<file path="config.mk">
export PLATFORM = ihp-sg13g2
export DESIGN_NAME = mc_ctrl_fsm
export DESIGN_NICKNAME = d
export VERILOG_FILES = /design/src/rtl/mc_ctrl_fsm.sv
export SDC_FILE = /design/constraint.sdc
export NUM_CORES = 1
export LEC_CHECK = 0
export ABC_AREA = 0
export BUFFER_PORTS_ARGS = -buffer_cell sg13g2_buf_2
export CORE_AREA = 18 18 81 84
export DETAILED_ROUTE_END_ITERATION = 10
export DIE_AREA = 0 0 99 102
export PLACE_DENSITY = 0.73
export SYNTH_ARGS = -nofsm -noshare
export SYNTH_HDL_FRONTEND = slang
export SYNTH_SLANG_ARGS = --single-unit
</file>
<file path="constraint.sdc">
create_clock -name clk -period 2.5 [get_ports clk]
set_input_delay 0.125 -clock clk [delete_from_list [all_inputs] [get_ports clk]]
set_output_delay 0.125 -clock clk [all_outputs]
set_load 0.01 [all_outputs]
</file>
<file path="src/rtl/mc_ctrl_fsm.sv">
// Multi-cycle RV32I control sequencer: FETCH/DECODE/EXECUTE/MEM/WB with a memory
// handshake, a wait-cycle timeout and sticky trap flags.
module mc_ctrl_fsm #(
  parameter int TIMEOUT_CYCLES = 15,
  parameter int TCW            = 4
) (
  input  logic        clk,
  input  logic        rst_n,
  input  logic [31:0] instr,
  input  logic        mem_ready,
  input  logic        alu_zero,
  output logic        mem_req,
  output logic        mem_we,
  output logic        adr_src,
  output logic        ir_write,
  output logic        pc_write,
  output logic        reg_write,
  output logic [1:0]  alu_src_a,
  output logic [1:0]  alu_src_b,
  output logic [1:0]  result_src,
  output logic [1:0]  alu_op,
  output logic [1:0]  imm_sel,
  output logic        illegal,
  output logic        bus_err,
  output logic        halted
);

  // state    | meaning
  // IDLE     | out of reset, no activity
  // FETCH    | read instruction at PC, PC+4 on completion
  // DECODE   | branch target into ALUOut, dispatch on opcode
  // MEMADR   | rs1 + imm address for lw/sw
  // MEMRD    | load data read, waits on mem_ready
  // MEMWR    | store data write, waits on mem_ready
  // MEMWB    | write loaded data to rd
  // EXECR    | register-register ALU op
  // EXECI    | register-immediate ALU op
  // ALUWB    | write ALUOut to rd
  // BRANCH   | compare rs1/rs2, take branch on zero
  // TRAP     | halted until reset (illegal opcode or bus timeout)
  typedef enum logic [3:0] {
    S_IDLE, S_FETCH, S_DECODE, S_MEMADR, S_MEMRD, S_MEMWR,
    S_MEMWB, S_EXECR, S_EXECI, S_ALUWB, S_BRANCH, S_TRAP
  } state_t;

  localparam logic [6:0] OP_LOAD   = 7'b0000011;
  localparam logic [6:0] OP_STORE  = 7'b0100011;
  localparam logic [6:0] OP_REG    = 7'b0110011;
  localparam logic [6:0] OP_IMM    = 7'b0010011;
  localparam logic [6:0] OP_BRANCH = 7'b1100011;

  localparam logic [TCW-1:0] LIMIT  = TCW'(TIMEOUT_CYCLES);
  localparam bit             TO_EN  = (TIMEOUT_CYCLES != 0);
  localparam logic [TCW-1:0] CNT_MAX = '1;

  state_t         state, state_next;
  logic [TCW-1:0] cnt, cnt_next;
  logic           is_mem, timeout, set_illegal, set_bus_err;

  always_ff @(posedge clk or negedge rst_n) begin
    if (!rst_n) begin
      state   <= S_IDLE;
      cnt     <= '0;
      illegal <= 1'b0;
      bus_err <= 1'b0;
    end else begin
      state <= state_next;
      cnt   <= cnt_next;
      if (set_illegal) illegal <= 1'b1;
      if (set_bus_err) bus_err <= 1'b1;
    end
  end

  assign is_mem  = (state == S_FETCH) || (state == S_MEMRD) || (state == S_MEMWR);
  // A ready arriving on the limit cycle still completes the access.
  assign timeout = TO_EN && is_mem && !mem_ready && (cnt == LIMIT);

  always_comb begin
    state_next  = state;
    set_illegal = 1'b0;
    set_bus_err = 1'b0;
    mem_req     = 1'b0;
    mem_we      = 1'b0;
    adr_src     = 1'b0;
    ir_write    = 1'b0;
    pc_write    = 1'b0;
    reg_write   = 1'b0;
    alu_src_a   = 2'b00;
    alu_src_b   = 2'b00;
    result_src  = 2'b00;
    alu_op      = 2'b00;
    imm_sel     = 2'b00;
    halted      = 1'b0;

    case (state)
      S_IDLE: state_next = S_FETCH;
      S_FETCH: begin
        mem_req   = 1'b1;
        alu_src_b = 2'b10;
        if (mem_ready) begin
          ir_write   = 1'b1;
          pc_write   = 1'b1;
          state_next = S_DECODE;
        end
      end
      S_DECODE: begin
        alu_src_a = 2'b01;
        alu_src_b = 2'b01;
        imm_sel   = 2'b10;
        case (instr[6:0])
          OP_LOAD, OP_STORE: state_next = S_MEMADR;
          OP_REG:            state_next = S_EXECR;
          OP_IMM:            state_next = S_EXECI;
          OP_BRANCH:         state_next = S_BRANCH;
          default: begin
            state_next  = S_TRAP;
            set_illegal = 1'b1;
          end
        endcase
      end
      S_MEMADR: begin
        alu_src_a  = 2'b10;
        alu_src_b  = 2'b01;
        // opcode bit 5 separates store from load
        imm_sel    = instr[5] ? 2'b01 : 2'b00;
        state_next = instr[5] ? S_MEMWR : S_MEMRD;
      end
      S_MEMRD: begin
        mem_req = 1'b1;
        adr_src = 1'b1;
        if (mem_ready) state_next = S_MEMWB;
      end
      S_MEMWR: begin
        mem_req = 1'b1;
        mem_we  = 1'b1;
        adr_src = 1'b1;
        if (mem_ready) state_next = S_FETCH;
      end
      S_MEMWB: begin
        reg_write  = 1'b1;
        result_src = 2'b01;
        state_next = S_FETCH;
      end
      S_EXECR: begin
        alu_src_a  = 2'b10;
        alu_op     = 2'b10;
        state_next = S_ALUWB;
      end
      S_EXECI: begin
        alu_src_a  = 2'b10;
        alu_src_b  = 2'b01;
        alu_op     = 2'b10;
        state_next = S_ALUWB;
      end
      S_ALUWB: begin
        reg_write  = 1'b1;
        state_next = S_FETCH;
      end
      S_BRANCH: begin
        alu_src_a  = 2'b10;
        alu_op     = 2'b01;
        pc_write   = alu_zero;
        state_next = S_FETCH;
      end
      S_TRAP: halted = 1'b1;
      default: state_next = S_IDLE;
    endcase

    if (timeout) begin
      state_next  = S_TRAP;
      set_bus_err = 1'b1;
    end
  end

  always_comb begin
    cnt_next = cnt;
    if (state_next != state)
      cnt_next = '0;
    else if (is_mem && mem_ready)
      cnt_next = '0;
    else if (is_mem && (cnt != CNT_MAX))
      cnt_next = cnt + 1'b1;
  end

endmodule
</file>
---- Yosys cells after proc, flatten, opt, wreduce, memory -nomap -nowiden ----
Cells that the tools add are included.
storage, ports and cells
  logic and storage cells ................. 69
  output and inout bits ................... 19
  bits in registers ....................... 10
  bits of input ports ..................... 36
cells by class
  reductions and logical operators ........ 18
  equality and inequality tests ........... 19
  add/sub/neg operators ................... 1
  mux-type cells .......................... 27
operators by type and width
  kind                                                 number
  case mux 4 bit (8 select lines)                      1
  2-to-1 mux 4 bit                                     7
  equality test 4 bit, second input constant           5
  equality test 4 x 3 -> 1 bit, second input constant  4
  case mux 2 bit (2 select lines)                      4
  case mux 4 bit (4 select lines)                      1
  equality test 7 x 6 -> 1 bit, second input constant  2
  2-to-1 mux 1 bit                                     13
  equality test 4 x 2 -> 1 bit, second input constant  2
  OR reduction 2 bit                                   4
  OR reduction 4 bit                                   2
  equality test 7 x 2 -> 1 bit, second input constant  1
  equality test 7 x 5 -> 1 bit, second input constant  1
  equality test 7 bit, second input constant           1
  OR reduction 3 bit                                   2
  OR reduction 5 bit                                   1
  adder 4 x 1 -> 4 bit, second input constant          1
  equality test 4 x 1 -> 1 bit, second input constant  1
  logical AND 1 bit                                    4
  logical NOT 4 bit                                    1
  != test 4 bit                                        1
  != test 4 bit, second input constant                 1
  nonzero test 3 bit                                   1
  logical OR 1 bit                                     2
  other kinds (2)                                      2

---- Depth between registers and ports, before layout ----
Gate-level depths: netlist of the first run.
  depth in word-level cells ............... 8
  depth in mapped cells ................... 8

---- Worst setup path after synthesis of the first run ----
No wires, ideal clock.
  path kind ............................... register to register
  start point ............................. register state[2]
  end point ............................... register cnt[1]
  setup slack ............................. 1.366 ns
  clock period less this slack ............ 1.134 ns
  stages on the path, launching flop included .. 8
  required time ........................... 2.366 ns
  arrival time ............................ 1.000 ns
  buffers on the path ..................... 1
  path through ............................ dfrbpq_1 -> buf_8 -> or2_2 -> nor4_2 -> a22oi_1 -> o21ai_1 -> nand3_1 -> nor3_1
between the ends
  word-level cells in the longest chain between the ends .. 8
  elaborated cells between the ends (all ways) .. 29
  classes of those cells .................. eq/ne (12); mux (7); reduce/logical (10)
RTL lines
  item                                                                     RTL line  text
  start: declaration                                                       56        state_t state, state_next;
  start signal: assignment                                                 67        state <= state_next;
  branches (longest 8 deep; another with case mux 4 bit (8 select lines))  --
  end signal: assignment                                                   68        cnt <= cnt_next;
  end: declaration                                                         57        logic [TCW-1:0] cnt, cnt_next;
Parallel ways; which one is timed is not known.
A chain may end at the register's enable or synchronous reset.

---- Worst setup path after layout of the first run ----
Same ends and word-level chain as after synthesis.

==> out/summary.txt, run 1 <==
Run status = complete, no violations
Synth Cell Area = 0.001615 mm2
Number of register bits inferred by synthesis = 10
DRT iter0 DRCs = 81
Final Critical Period = 1.477 ns
Hold Buf Count CTS = 0
Die ar. = 0.01010 mm2
Routed via count = 973
CP arrival = 1.49 ns
Die width = 99 um
Final HPWL DP = 2889 um
Final-report max-slew violation count = 0
Clock Tree Root = sg13g2_buf_2
Maximum achievable frequency = 677.1 MHz
Power density relative to cell area = 442.5 mW/mm2
CP Max Fanout = 8
Final worst-path cycle share = 59.07%
Number of buffers added for setup after CTS = 0
Sum of routed wire length over all layers = 3525 um
Final hold violation count = 0
Clock insertion delay at the later pin of the skew report = 0.15 ns
Initial antenna violation count = 0
Post-synth net total = 163
CTS HTree Levels = 1
Total grt overflow = 0
Relative slew margins = 82.79%
Area growth from synthesis to layout = 14.72%
Worst Setup Path Type = register to register
Register area share after synthesis = 30.34%
Mean routed wirelength per cell = 22.45 um
Pin count of the biggest net entering global routing = 9
Post-CTS Resized = 0
Worst VDD drop = 0.002096 V
Leading post-synthesis cells by cell area = sg13g2_dfrbpq_1 (30%), sg13g2_o21ai_1 (8.4%), sg13g2_nor2_1 (7.6%), sg13g2_nor3_1 (5.1%), sg13g2_a21oi_1 (4.5%)
DR WL Metal3 = 1368 um
Instance count of the mapped netlist = 127
Starting utilization of the core area = 40.27%
Tap cells = 0
Antenna cell count = 0
Pre-antenna DRT Iters = 4
Leakage power total = 140.3 nW
Sink Count = 10
Combined area of the multi-input logic cells = 974.3 um2
Wire length of the first global-routing pass = 5774 um
DRC errors left = 0
Metal4 routed wirelength = 170 um
Final number of setup-violating endpoints = 0
CTS tree = built
Share of layout cells above drive strength 1 = 24.20%
All-layer global routing usage = 5.090%
Worst min path class = input pin to async pin
Yosys top cell area share = 30.34%
Final setup TNS = 0 ns
Height of the chip = 102 um
Final GP Congestion = 0.5326
Detailed-route vias per instance = 6.197
Number of buffers added by the clock tree synthesis step = 3
Worst Tran Pin Value = 0.4314 ns
Number of filler instances in the final layout = 261
Ys Warns = 1
Number of global-route vias before repair = 944
Tightest hold margin = 0.1971 ns
Sequential cell area in the final layout = 489.9 um2
Post-Syn Area per Cell = 12.72 um2
Setup crit end kind = register
DRT antenna net count = 0
Required time worst endpoint = 2.52 ns
Standard-cell rows = 17
Clock-pin transition on the worst setup and hold timing paths = 0.05 ns
Clock tree buffer depth = 2
Wl on Metal2 = 1986 um
Pins over their fanout limit = 0
Max cap viols = 0
Layout net count = 195
Setup repair after global routing missed its margin = no
Cell variety after synth = 31
Cell type with the largest total area after synthesis = sg13g2_dfrbpq_1
Number of cells on the worst reg-to-reg path = 7
Area of the core = 0.004010 mm2
Sort of element at the start of the critical path = register
Boundary Pins = 55
Setup skew after layout = 0.001809 ns
Buffers added on ports = 28
==> synth_stat cells <==
library cell / number
sg13g2_nor2_1: 17
sg13g2_o21ai_1: 15
sg13g2_dfrbpq_1: 10
sg13g2_nor3_1: 9
sg13g2_a21oi_1: 8
sg13g2_nand2_1: 8
sg13g2_inv_1: 7
sg13g2_or2_1: 6
sg13g2_nand3_1: 5
sg13g2_a21o_1: 4
sg13g2_buf_1: 4
sg13g2_nand4_1: 4
sg13g2_xor2_1: 3
sg13g2_a22oi_1: 2
sg13g2_and2_1: 2
sg13g2_buf_2: 2
sg13g2_buf_8: 2
sg13g2_nand2b_1: 2
sg13g2_nor4_1: 2
sg13g2_nor4_2: 2
sg13g2_or2_2: 2
sg13g2_or4_1: 2
sg13g2_and3_1: 1
sg13g2_inv_4: 1
sg13g2_mux2_1: 1
sg13g2_nand2_2: 1
sg13g2_nand2b_2: 1
sg13g2_nand3b_1: 1
sg13g2_nor2b_1: 1
sg13g2_or3_1: 1
sg13g2_tielo: 1
==> path summary, 6_finish.rpt <==
kind	slack, ns	startpoint	endpoint
setup / recovery	1.02	state[2]$_DFF_PN0_	cnt[1]$_DFFE_PN0P_
hold / removal	0.20	rst_n	bus_err$_DFFE_PN0P_
setup reg to reg	1.02	state[2]$_DFF_PN0_	cnt[1]$_DFFE_PN0P_
hold reg to reg	0.32	illegal$_DFFE_PN0P_	illegal$_DFFE_PN0P_
max in group asynchronous	2.09	rst_n	cnt[0]$_DFFE_PN0P_
min in group clk	0.26	mem_ready	state[2]$_DFF_PN0_
==> worst max-delay path, cell delays in order (launching register included) <==
cell and delay [ns]:
sg13g2_dfrbpq_1 0.23, sg13g2_buf_1 0.14, sg13g2_buf_1 0.17, sg13g2_nor2_1 0.17
sg13g2_nand3_1 0.14, sg13g2_o21ai_1 0.08, sg13g2_nand4_1 0.26, sg13g2_nor3_1 0.14
==> layer usage <==
| layer | track usage [%] | part of all wire [%] | vias up |
|---|---|---|---|
| Metal2 | 13.87 | 56 | 426 |
| Metal4 | 0 | 4.8 | 0 |
| Metal5 | 0 | 0 | - |
| Metal3 | 7.172 | 39 | 45 |
| Metal1 | - | - | 502 |
==> cell usage in the layout (no fill, tap or decap), types with 3 or more instances in the layout <==
master and count:
sg13g2_o21ai_1 15, sg13g2_nand3_1 5, sg13g2_a21oi_1 8, sg13g2_nor3_1 9, sg13g2_inv_1 7, sg13g2_nor2_1 17, sg13g2_or2_1 6, sg13g2_nand4_1 4
sg13g2_dfrbpq_1 10, sg13g2_buf_1 7, sg13g2_nand2_1 8, sg13g2_a21o_1 4, sg13g2_xor2_1 3, sg13g2_buf_2 31
==> kinds of logic (layout without fill, tap and decap cells) <==
family / after synthesis / in the layout / synth area share (%)
other: 1 / 1 / 0.4495
AOI/OAI and AO/OA: 29 / 29 / 17.41
muxes: 1 / 1 / 1.124
and+or+nand+nor: 67 / 67 / 39.10
xor gates and xnor gates: 3 / 3 / 2.697
buffers and inverters: 16 / 46 / 8.877
DFF: 10 / 10 / 30.34
==> metrics by stage <==
stage / instance area, um2 / util, % / total power (W) / cells / worst slack (ns)
detailed placement: 1825 / 45.52 / 0.0007664 / 154 / 1.087
CTS: 1853 / 46.20 / 0.0008207 / 157 / 1.065
floorplan: 1615 / - / 0.0006427 / 127 / 1.366
global route: 1853 / 46.20 / 0.0008862 / 157 / 0.8582
finish: 1853 / 46.20 / 0.0008197 / 157 / 1.023
global placement: 1825 / 45.52 / 0.0007572 / 154 / 1.094
==> report_power, final <==
group | internal [W] | total, W | switching [W]
combinational | 0.000190 | 0.000463 | 0.000274
clock | 0.0000238 | 0.0000533 | 0.0000294
sequential | 0.000272 | 0.000303 | 0.0000315
total | 0.000485 | 0.000820 | 0.000334
==> state kept, by name (all words and copies together) (netlist names) <==
name,count
illegal,1
bus_err,1
cnt,4
state,4
==> final cells by class <==
type,count,area share [%]
Inverter,8,2.644
Sequential cell,10,26.44
Tie cell,1,0.3918
Multi-Input combinational cell,100,52.60
Clock buffer,3,1.469
Timing Repair Buffer,35,16.45
Note: power is estimated with default switching activity, not from simulation.
==> inputs of run 2 (changes only) <==
CORE_AREA = default   (was 18 18 81 84)
CORE_MARGIN = 18   (was default)
CORE_UTILIZATION = 42   (was default)
DIE_AREA = default   (was 0 0 99 102)
PLACE_DENSITY = 0.77   (was 0.73)
clock period = 1.3 ns   (was 2.5 ns; I/O delays follow)
==> run 2 against run 1 <==
Compared with the run above:
- sequential power up 95%
- flip-flop and latch count is the same
- core utilization increased by 7.5 points
- clock power increased by 91%
- first-iteration DRC count is 26% higher
- clock skew grew 0.0016 ns
- fmax up 20%
- non-clock buffer count is 14 higher
- largest power group unchanged
- highest routed layer unchanged
==> out/summary.txt, run 2 (synthesized netlist as in run 1, its figures left out) <==
Run status = complete, no violations
Final number of setup-violating endpoints = 0 (unchanged)
Antenna cell count = 0 (unchanged)
Number of global-route vias before repair = 957 (+1.4%)
Share of layout cells above drive strength 1 = 29.82% (+5.6 points)
Number of filler instances in the final layout = 227 (-13%)
Standard-cell rows = 16 (-1)
DRT iter0 DRCs = 102 (+26%)
Worst min path class = input pin to async pin
Most common cell after layout, fill and taps aside = sg13g2_buf_2
Setup repair after global routing missed its margin = no
Number of cells on the worst reg-to-reg path = 7 (unchanged)
Die ar. = 0.009605 mm2 (-4.9%)
Wire length of the first global-routing pass = 5882 um (+1.9%)
Area of the core = 0.003716 mm2 (-7.3%)
Buffers added on ports = 28 (unchanged)
Cells along the critical path = buf_1, nand2b_2, nor4_2, a22oi_1, o21ai_1, nand3_1, nor3_1
Clock tree buffer depth = 2 (unchanged)
Biggest cell delay along the critical path = 0.23 ns (-0.03 ns)
Detailed-route vias per instance = 5.959 (-3.8%)
Final GP Congestion = 0.5328 (about the same)
Sort of element at the start of the critical path = register
Post-route core utilization = 53.66% (+7.5 points)
Clock-pin transition on the worst setup and hold timing paths = 0.05 ns (about the same)
Final HPWL DP = 3082 um (+6.7%)
Post-Place Worst Slack = 0.05268 ns (-1.034 ns)
Tap cells = 0 (unchanged)
Final-report max-slew violation count = 0 (unchanged)
Start of the worst register-to-register path = state[1]$_DFF_PN0_
Routed via count = 1019 (+4.7%)
Number of buffers added by the clock tree synthesis step = 3 (unchanged)
Starting utilization of the core area = 43.46% (+3.2 points)
CP Max Fanout = 6 (-2)
Sum of routed wire length over all layers = 3633 um (+3.1%)
Die width = 98.01 um (-1.0%)
Pre-antenna DRT Iters = 4 (unchanged)
Number of buffers and inverters on the critical path = 1 (-1)
Clock insertion delay at the later pin of the skew report = 0.15 ns (about the same)
DRC errors left = 0 (unchanged)
Slowest stage cell, crit path = sg13g2_dfrbpq_2
Power after layout = 0.001701 W (+110%)
Final Critical Period = 1.229 ns (-0.2478 ns)
Finished Cell Area = 0.001994 mm2 (+7.6%)
Hold Buf Count CTS = 0 (unchanged)
All-layer global routing usage = 5.523% (+0.43 points)
Worst Setup Path Type = register to register
Maximum achievable frequency = 813.6 MHz (+20%)
Height of the chip = 98.01 um (-3.9%)
Register-to-register path setup slack = 0.07 ns (-0.95 ns)
Power density relative to cell area = 853.3 mW/mm2 (+93%)
Required time worst endpoint = 1.32 ns (-1.20 ns)
Pin count of the biggest net entering global routing = 9 (unchanged)
Clock Tree Root = sg13g2_buf_2
Worst VDD drop = 0.007670 V (+270%)
Final hold violation count = 0 (unchanged)
Area post-placement = 0.001938 mm2 (+6.2%)
Setup crit end kind = register
Leakage power total = 116.3 nW (-17%)
Area growth from synthesis to layout = 23.48%
Sink Count = 10 (unchanged)
Boundary Pins = 55 (unchanged)
Layout net count = 209 (+7.2%)
DRT antenna net count = 0 (unchanged)
Final worst-path cycle share = 94.54% (+35 points)
Registers with the highest flip-flop counts = cnt (4), state (4)
Worst Tran Pin Value = 0.2335 ns (-0.1979 ns)
Relative slew margins = 90.69% (+7.9 points)
Max cap viols = 0 (unchanged)
Post-route worst setup slack = 0.07097 ns (-0.9522 ns)
Kind of cell adding the most delay to the critical path = simple AND/OR/NAND/NOR gates
Initial antenna violation count = 0 (unchanged)
Total grt overflow = 0 (unchanged)
CTS HTree Levels = 1 (unchanged)
Most frequent cells in the layout = sg13g2_buf_2 (36), sg13g2_nor2_1 (16), sg13g2_o21ai_1 (15)
CTS tree = built
Setup skew after layout = 0.003458 ns (+0.001649 ns)
Pins over their fanout limit = 0 (unchanged)
Mean routed wirelength per cell = 21.25 um (-5.4%)
Destination of the worst register-to-register timing path = cnt[2]$_DFFE_PN0P_
Final setup TNS = 0 ns (unchanged)
CP arrival = 1.25 ns (-0.24 ns)
run 2: worst max-delay path by stage:
stage,startpoint,endpoint,slack [ns],depth (start not counted)
floorplan,state[2]$_DFF_PN0_,cnt[1]$_DFFE_PN0P_,0.17,7
global placement,state[1]$_DFF_PN0_,cnt[1]$_DFFE_PN0P_,0.07,7
detailed placement,state[1]$_DFF_PN0_,cnt[2]$_DFFE_PN0P_,0.05,7
CTS,state[1]$_DFF_PN0_,cnt[2]$_DFFE_PN0P_,0.03,7
global route,state[2]$_DFF_PN0_,cnt[3]$_DFFE_PN0P_,0.001,6
finish,state[1]$_DFF_PN0_,cnt[2]$_DFFE_PN0P_,0.07,7
run 2: cell type report:
type / count / area (um2) / area share, %
Tie cell: 1 / 7.258 / 0.3640
Clock buffer: 3 / 27.22 / 1.365
Timing Repair Buffer: 49 / 430.0 / 21.57
Multi-Input combinational cell: 100 / 983.4 / 49.32
Sequential cell: 10 / 497.1 / 24.93
Inverter: 8 / 48.99 / 2.457
run 2: worst register-to-register path: cells and delay by family, from the launching register on:
family,cells,stage delay (ns)
AOI/OAI and AO/OA,2,0.27
and+or+nand+nor,4,0.51
buffers and inverters,1,0.10
DFF,1,0.23
run 2: timing repair:
action | in CTS | in global routing
setup buffers | 0 | 1
gates resized for setup | 0 | 9
endpoints found under the setup margin | 0 | 4
run 2: metrics by stage:
stage,hold WS [ns],cells
6_report,0.1282,171
5_1_grt,0.1284,171
4_1_cts,0.1301,170
3_5_place_dp,0.2901,167
3_3_place_gp,0.2956,167
2_1_floorplan,0.1620,127
run 2: per-layer routing:
| metal | vias up | global-route usage, % | wire length (um) |
|---|---|---|---|
| Metal5 | - | 0 | 0 |
| Metal4 | 0 | 0 | 91 |
| Metal3 | 31 | 7.660 | 1462 |
| Metal2 | 455 | 15.52 | 2080 |
| Metal1 | 533 | - | - |
run 2: where the power goes:
part	total (W)	internal [W]	switching, W
Combinational	0.00101	0.000450	0.000560
Clock	0.000102	0.0000457	0.0000559
Sequential	0.000590	0.000531	0.0000589
Total	0.00170	0.00103	0.000675
